--- config.mk ---
export PLATFORM = ihp-sg13g2
export DESIGN_NAME = uart_io_bridge
export DESIGN_NICKNAME = d
export VERILOG_FILES = /design/src/rtl/uart_io_pkg.sv /design/src/rtl/uart_io_fifo.sv /design/src/rtl/uart_io_bridge.sv
export SDC_FILE = /design/constraint.sdc
export NUM_CORES = 1
export LEC_CHECK = 0
export BUFFER_PORTS_ARGS = -buffer_cell sg13g2_buf_2
export CORE_MARGIN = 18
export CORE_UTILIZATION = 50
export CTS_CLUSTER_DIAMETER = 40
export DETAILED_ROUTE_END_ITERATION = 10
export GPL_TIMING_DRIVEN = 1
export HOLD_SLACK_MARGIN = 0.12
export PLACE_DENSITY = 0.85
export SYNTH_ARGS = -nofsm -noshare
export SYNTH_HDL_FRONTEND = slang
export SYNTH_SLANG_ARGS = --single-unit
--- constraint.sdc ---
create_clock -name clk -period 3.99 [get_ports clk]
set_clock_uncertainty 0.1 [all_clocks]
set_input_delay 0.5985 -clock clk [delete_from_list [all_inputs] [get_ports clk]]
set_output_delay 0.5985 -clock clk [all_outputs]
set_load 0.02 [all_outputs]
--- src/rtl/uart_io_pkg.sv ---
// Shared definitions for the UART I/O bridge: register word addresses,
// STATUS bit positions and the default baud divider.
package uart_io_pkg;

  localparam logic [13:0] UIO_TXDATA = 14'h3F00;
  localparam logic [13:0] UIO_STATUS = 14'h3F01;
  localparam logic [13:0] UIO_RXDATA = 14'h3F02;
  localparam logic [13:0] UIO_CTRL   = 14'h3F03;

  localparam int ST_TX_EMPTY = 0;
  localparam int ST_TX_FULL  = 1;
  localparam int ST_RX_NEMPTY = 2;
  localparam int ST_RX_FULL  = 3;
  localparam int ST_TX_OVF   = 4;
  localparam int ST_RX_OVF   = 5;

  localparam int CTRL_RX_EN   = 16;
  localparam int CTRL_NO_ECHO = 17;

  // 100 MHz system clock divided down to 115200 baud
  localparam logic [15:0] UIO_TERM_RST = 16'd868;

endpackage

--- src/rtl/uart_io_fifo.sv ---
// Synchronous FIFO with extra-MSB pointers; a push into a full FIFO is
// accepted only when a pop happens in the same cycle.
module uart_io_fifo #(
  parameter int DEPTH = 4,
  parameter int WIDTH = 8
) (
  input  logic             clk,
  input  logic             rst_n,
  input  logic             push,
  input  logic             pop,
  input  logic [WIDTH-1:0] wdata,
  output logic [WIDTH-1:0] rdata,
  output logic             full,
  output logic             empty
);

  localparam int AW = $clog2(DEPTH);

  logic [AW:0]      wr_ptr;
  logic [AW:0]      rd_ptr;
  logic [WIDTH-1:0] mem [DEPTH];
  logic             do_push;
  logic             do_pop;

  assign empty   = (wr_ptr == rd_ptr);
  assign full    = (wr_ptr[AW] != rd_ptr[AW]) && (wr_ptr[AW-1:0] == rd_ptr[AW-1:0]);
  assign do_pop  = pop && !empty;
  assign do_push = push && (!full || do_pop);
  assign rdata   = mem[rd_ptr[AW-1:0]];

  always_ff @(posedge clk or negedge rst_n) begin
    if (!rst_n) begin
      wr_ptr <= '0;
      rd_ptr <= '0;
    end else begin
      if (do_push) wr_ptr <= wr_ptr + 1'b1;
      if (do_pop)  rd_ptr <= rd_ptr + 1'b1;
    end
  end

  // Storage needs no reset: the pointers alone define what is valid
  always_ff @(posedge clk) begin
    if (do_push) mem[wr_ptr[AW-1:0]] <= wdata;
  end

endmodule

--- src/rtl/uart_io_bridge.sv ---
// Memory-mapped UART peripheral: TX FIFO drained into the monitor under
// back-pressure, RX FIFO polled by the CPU, plus baud/echo control.
module uart_io_bridge
  import uart_io_pkg::*;
#(
  parameter int          TX_DEPTH = 4,
  parameter int          RX_DEPTH = 8,
  parameter logic [15:0] TERM_RST = UIO_TERM_RST
) (
  input  logic        clk,
  input  logic        rst_n,
  input  logic        io_we,
  input  logic [15:2] io_wadr,
  input  logic [31:0] io_wdata,
  input  logic        io_radr_en,
  input  logic [15:2] io_radr,
  output logic [31:0] io_rdata,
  output logic [7:0]  uart_io_char,
  output logic        uart_io_we,
  input  logic        uart_io_full,
  input  logic [7:0]  rout,
  input  logic        rout_en,
  output logic [15:0] uart_term,
  output logic        rx_disable_echoback
);

  logic       wr_txdata, wr_status, wr_ctrl, rd_rxdata;
  logic       tx_full, tx_empty, tx_pop, tx_ovf, tx_ovf_set;
  logic       rx_full, rx_empty, rx_push, rx_pop, rx_ovf, rx_ovf_set;
  logic       rx_en;
  logic [7:0] tx_head, rx_head;
  logic [5:0] status_bits;
  logic [31:0] rd_mux;
  logic       unused_wdata;

  assign unused_wdata = ^io_wdata[31:18];

  assign wr_txdata = io_we && (io_wadr == UIO_TXDATA);
  assign wr_status = io_we && (io_wadr == UIO_STATUS);
  assign wr_ctrl   = io_we && (io_wadr == UIO_CTRL);
  assign rd_rxdata = io_radr_en && (io_radr == UIO_RXDATA);

  // Drain is combinational so back-pressure is honoured in the same cycle
  assign tx_pop       = !tx_empty && !uart_io_full;
  assign uart_io_we   = tx_pop;
  assign uart_io_char = tx_pop ? tx_head : 8'h00;
  assign tx_ovf_set   = wr_txdata && tx_full && !tx_pop;

  assign rx_push    = rout_en && rx_en;
  assign rx_pop     = rd_rxdata && !rx_empty;
  assign rx_ovf_set = rx_push && rx_full && !rx_pop;

  uart_io_fifo #(.DEPTH(TX_DEPTH), .WIDTH(8)) u_tx_fifo (
    .clk   (clk),
    .rst_n (rst_n),
    .push  (wr_txdata),
    .pop   (tx_pop),
    .wdata (io_wdata[7:0]),
    .rdata (tx_head),
    .full  (tx_full),
    .empty (tx_empty)
  );

  uart_io_fifo #(.DEPTH(RX_DEPTH), .WIDTH(8)) u_rx_fifo (
    .clk   (clk),
    .rst_n (rst_n),
    .push  (rx_push),
    .pop   (rx_pop),
    .wdata (rout),
    .rdata (rx_head),
    .full  (rx_full),
    .empty (rx_empty)
  );

  always_ff @(posedge clk or negedge rst_n) begin
    if (!rst_n) begin
      uart_term           <= TERM_RST;
      rx_en               <= 1'b0;
      rx_disable_echoback <= 1'b0;
    end else if (wr_ctrl) begin
      uart_term           <= io_wdata[15:0];
      rx_en               <= io_wdata[CTRL_RX_EN];
      rx_disable_echoback <= io_wdata[CTRL_NO_ECHO];
    end
  end

  // Sticky overflow flags; a hardware set wins over a W1C in the same cycle
  always_ff @(posedge clk or negedge rst_n) begin
    if (!rst_n) begin
      tx_ovf <= 1'b0;
      rx_ovf <= 1'b0;
    end else begin
      tx_ovf <= tx_ovf_set || (tx_ovf && !(wr_status && io_wdata[ST_TX_OVF]));
      rx_ovf <= rx_ovf_set || (rx_ovf && !(wr_status && io_wdata[ST_RX_OVF]));
    end
  end

  always_comb begin
    status_bits               = '0;
    status_bits[ST_TX_EMPTY]  = tx_empty;
    status_bits[ST_TX_FULL]   = tx_full;
    status_bits[ST_RX_NEMPTY] = !rx_empty;
    status_bits[ST_RX_FULL]   = rx_full;
    status_bits[ST_TX_OVF]    = tx_ovf;
    status_bits[ST_RX_OVF]    = rx_ovf;
  end

  always_comb begin
    rd_mux = '0;
    case (io_radr)
      UIO_STATUS: rd_mux = {26'b0, status_bits};
      UIO_RXDATA: rd_mux = rx_empty ? 32'h0 : {23'b0, 1'b1, rx_head};
      UIO_CTRL:   rd_mux = {14'b0, rx_disable_echoback, rx_en, uart_term};
      default:    rd_mux = '0;
    endcase
  end

  always_ff @(posedge clk or negedge rst_n) begin
    if (!rst_n) begin
      io_rdata <= '0;
    end else if (io_radr_en) begin
      io_rdata <= rd_mux;
    end
  end

endmodule

==> results.rst <==
.. list-table::
   :header-rows: 1

   * - Metric
     - Value
   * - Result of the run
     - finished with violations
   * - Failing checks
     - fanout limit
   * - Data required time at the worst endpoint
     - 3290 ps
   * - Initial core utilization
     - 0.515
   * - Final WL
     - 24.6 mm
   * - Antenna Violating Nets Remaining
     - 0
   * - Number of vias per cell after detailed routing
     - 6.14
   * - Number of port buffers
     - 103
   * - TritonCTS clock tree
     - done
   * - Critical path endpoint category
     - output port
   * - Synthesis Warnings
     - 1
   * - Number of top-level design ports
     - 132
   * - Global-route wire length before repair
     - 37.9 mm
   * - Number of global-route vias before repair
     - 5102
   * - Crit-path max FO
     - 8
   * - Number of pins with negative max-slew slack in the final report
     - 0
   * - Clock period minus worst slack
     - 2480 ps
   * - Clock latency on the worst-skew pair
     - 370 ps
   * - Post-layout nets
     - 843
   * - Cell Pwr Density
     - 257 nW/um2
   * - Syn-to-layout area delta
     - 23.3%
   * - Number of clock buffers inserted by TritonCTS
     - 49
   * - Residual DRC count
     - 0
   * - Hold Slack
     - 189 ps
   * - Number of antenna diodes
     - 0
   * - Post-cts hold buffer count
     - 0
   * - DRT Metal2 WL
     - 13.5 mm
   * - Class of the tightest hold or removal check
     - reg2reg
   * - Die H
     - 195 um
   * - Clock-pin slew of the registers on the worst-case setup and hold paths
     - 20 ps
   * - Slew of the pin with the lowest slew margin
     - 876 ps
   * - Leakage power total
     - 690 nW
   * - Prevailing post-synth register cell
     - sg13g2_dfrbpq_1
   * - Final Hold Viols
     - 0
   * - Post-synthesis cell type count
     - 33
   * - Category of the worst setup path launch point
     - register
   * - Reported max-cap violation count
     - 0
   * - Total number of tap cells
     - 0
   * - Post-CTS Resized
     - 0
   * - Area post-placement
     - 14100 um2
   * - Buffers inserted during post-CTS setup optimization
     - 0
   * - Number of instances in the synthesized netlist
     - 535
   * - Setup violation total in the final timing report
     - 0
   * - Synth Register Bits
     - 148
   * - Total routing resource utilization after global routing
     - 0.0870
   * - Die width
     - 195 um
   * - Clock Sink Count
     - 148
   * - Routability congestion estimate
     - 0.590
   * - Post-synthesis instance area
     - 12700 um2
   * - Unrepaired setup endpoints after global routing
     - false
   * - Most used cells in the layout excluding fill and tap cells
     - 148 x sg13g2_dfrbpq_1, 118 x sg13g2_mux2_1, 103 x sg13g2_buf_2, 96 x sg13g2_tiehi, 41 x sg13g2_inv_1
   * - Count of TritonRoute iterations in the first routing pass
     - 4
   * - Register-to-register setup slack
     - 1890 ps
   * - Length of routed Metal4 wiring
     - 600 um
   * - Pins over their fanout limit
     - 1
   * - Peak supply drop
     - 2320 uV
   * - Post-Layout Inst Area
     - 15600 um2
   * - Vias after detailed routing
     - 4781
   * - Root buffer cell
     - sg13g2_buf_8
   * - Total power draw
     - 4.01 mW
   * - WS Path Type
     - reg2out
   * - Iter 0 DRT Violations
     - 302
   * - Post-DP HPWL
     - 17.8 mm
   * - Average cell area after synthesis
     - 23.7 um2
   * - Setup Total Neg Slack
     - 0 ps
   * - Data arrival time at the worst-slack endpoint
     - 1780 ps
   * - Fraction of final layout cells with drive strength greater than 1
     - 0.200
   * - Largest net degree at the start of global routing
     - 17
   * - F_max
     - 403 MHz
   * - Wire length per cell after detailed routing
     - 31.5 um
   * - Area of the die
     - 38100 um2
   * - Headroom to the max-slew limit
     - 0.651
   * - Worst-case clock buffer depth
     - 3
   * - Number of antenna violations at the first check in global routing
     - 0
   * - Core area
     - 24600 um2
   * - Standard-cell row count
     - 41
   * - Total gr overflow
     - 0
   * - Metal3 Routed Length
     - 10.5 mm
   * - Sequential-to-total area share from yosys stat
     - 0.572
   * - Leading cell type in the layout, fill and taps excluded
     - sg13g2_dfrbpq_1
   * - Maximum level of the CTS H-tree
     - 5
   * - Final cycle utilization of the critical path
     - 0.622
[state kept, by name, indices dropped and copies added (netlist names)]
register	flops
u_rx_fifo.wr_ptr	4
io_rdata	18
u_tx_fifo.wr_ptr	3
rx_en	1
rx_ovf	1
tx_ovf	1
u_rx_fifo.mem	64
u_tx_fifo.rd_ptr	3
u_tx_fifo.mem	32
uart_term	16
rx_disable_echoback	1
u_rx_fifo.rd_ptr	4
[per-layer routing]
layer,up-vias,global-route usage,part of all wire
Metal2,2274,0.224,0.55
Metal1,2395,-,-
Metal5,-,0,0
Metal4,2,0.00219,0.024
Metal3,110,0.132,0.43
[through the flow]
step / setup WS (ps) / utilization / cells
floorplan: 2180 / - / 643
global route: 1350 / 0.635 / 779
CTS: 1500 / 0.635 / 779
global placement: 1430 / 0.571 / 718
finish: 1510 / 0.635 / 779
detailed placement: 1300 / 0.571 / 718
[logic make-up after synthesis]
group	after synthesis	synth area share
AND/OR/NAND/NOR	90	0.0703
multiplexers	142	0.241
XOR/XNOR	21	0.0240
buffers and inverters	89	0.0571
other	2	0.00115
flip-flops	148	0.572
AO/OA/AOI/OAI	43	0.0343
[power breakdown]
part,switching [mW],internal (mW)
combinational,0.104,0.130
sequential,0.0242,2.04
clock,0.519,1.20
[critical path: stages (launching register included)]
cell and delay [ps]:
sg13g2_dfrbpq_1 340, sg13g2_xnor2_1 190, sg13g2_nand3b_1 100, sg13g2_nor2b_1 360, sg13g2_buf_1 220, sg13g2_and2_1 110, sg13g2_buf_2 100
[layout make-up]
| class | instances | area [um2] |
|---|---|---|
| clock buffers | 49 | 1500 |
| multi-input cells | 296 | 4690 |
| fillers | 1075 | 8990 |
| flip-flops and latches | 148 | 7250 |
| repair buffers | 135 | 1170 |
| tie cells | 110 | 798 |
| inverters | 29 | 158 |
| clock inverters | 12 | 65.3 |
[synthesized netlist by cell type (3+ instances only)]
library cell,count,area share
sg13g2_a21oi_1,15,0.011
sg13g2_a221oi_1,6,0.0069
sg13g2_and2_1,9,0.0064
sg13g2_and4_1,3,0.0034
sg13g2_buf_1,34,0.019
sg13g2_buf_2,14,0.010
sg13g2_buf_4,10,0.011
sg13g2_dfrbpq_1,148,0.57
sg13g2_inv_1,29,0.012
sg13g2_mux2_1,118,0.17
sg13g2_mux4_1,24,0.072
sg13g2_nand2_1,15,0.0086
sg13g2_nand3_1,13,0.0093
sg13g2_nand3b_1,3,0.0030
sg13g2_nand4_1,16,0.014
sg13g2_nor2_1,10,0.0057
sg13g2_nor3_1,5,0.0036
sg13g2_nor4_2,3,0.0052
sg13g2_o21ai_1,18,0.013
sg13g2_or2_1,3,0.0021
sg13g2_or4_1,3,0.0034
sg13g2_xnor2_1,16,0.018
sg13g2_xor2_1,5,0.0057
[worst paths after layout]
| check | start | endpoint | cells past startpoint |
|---|---|---|---|
| worst max-delay path | u_tx_fifo.rd_ptr[0] | uart_io_char[4] | 6 |
| worst min-delay path | io_rdata[11] | io_rdata[11] | 2 |
| max in group asynchronous | rst_n | uart_term[12] | 5 |
| min in group asynchronous | rst_n | uart_term[6] | 1 |
| worst min register to register | io_rdata[11] | io_rdata[11] | 2 |
| worst max register to register | u_rx_fifo.rd_ptr[1] | u_rx_fifo.mem[4][7] | 6 |
Power figures use the tool's default switching activity.
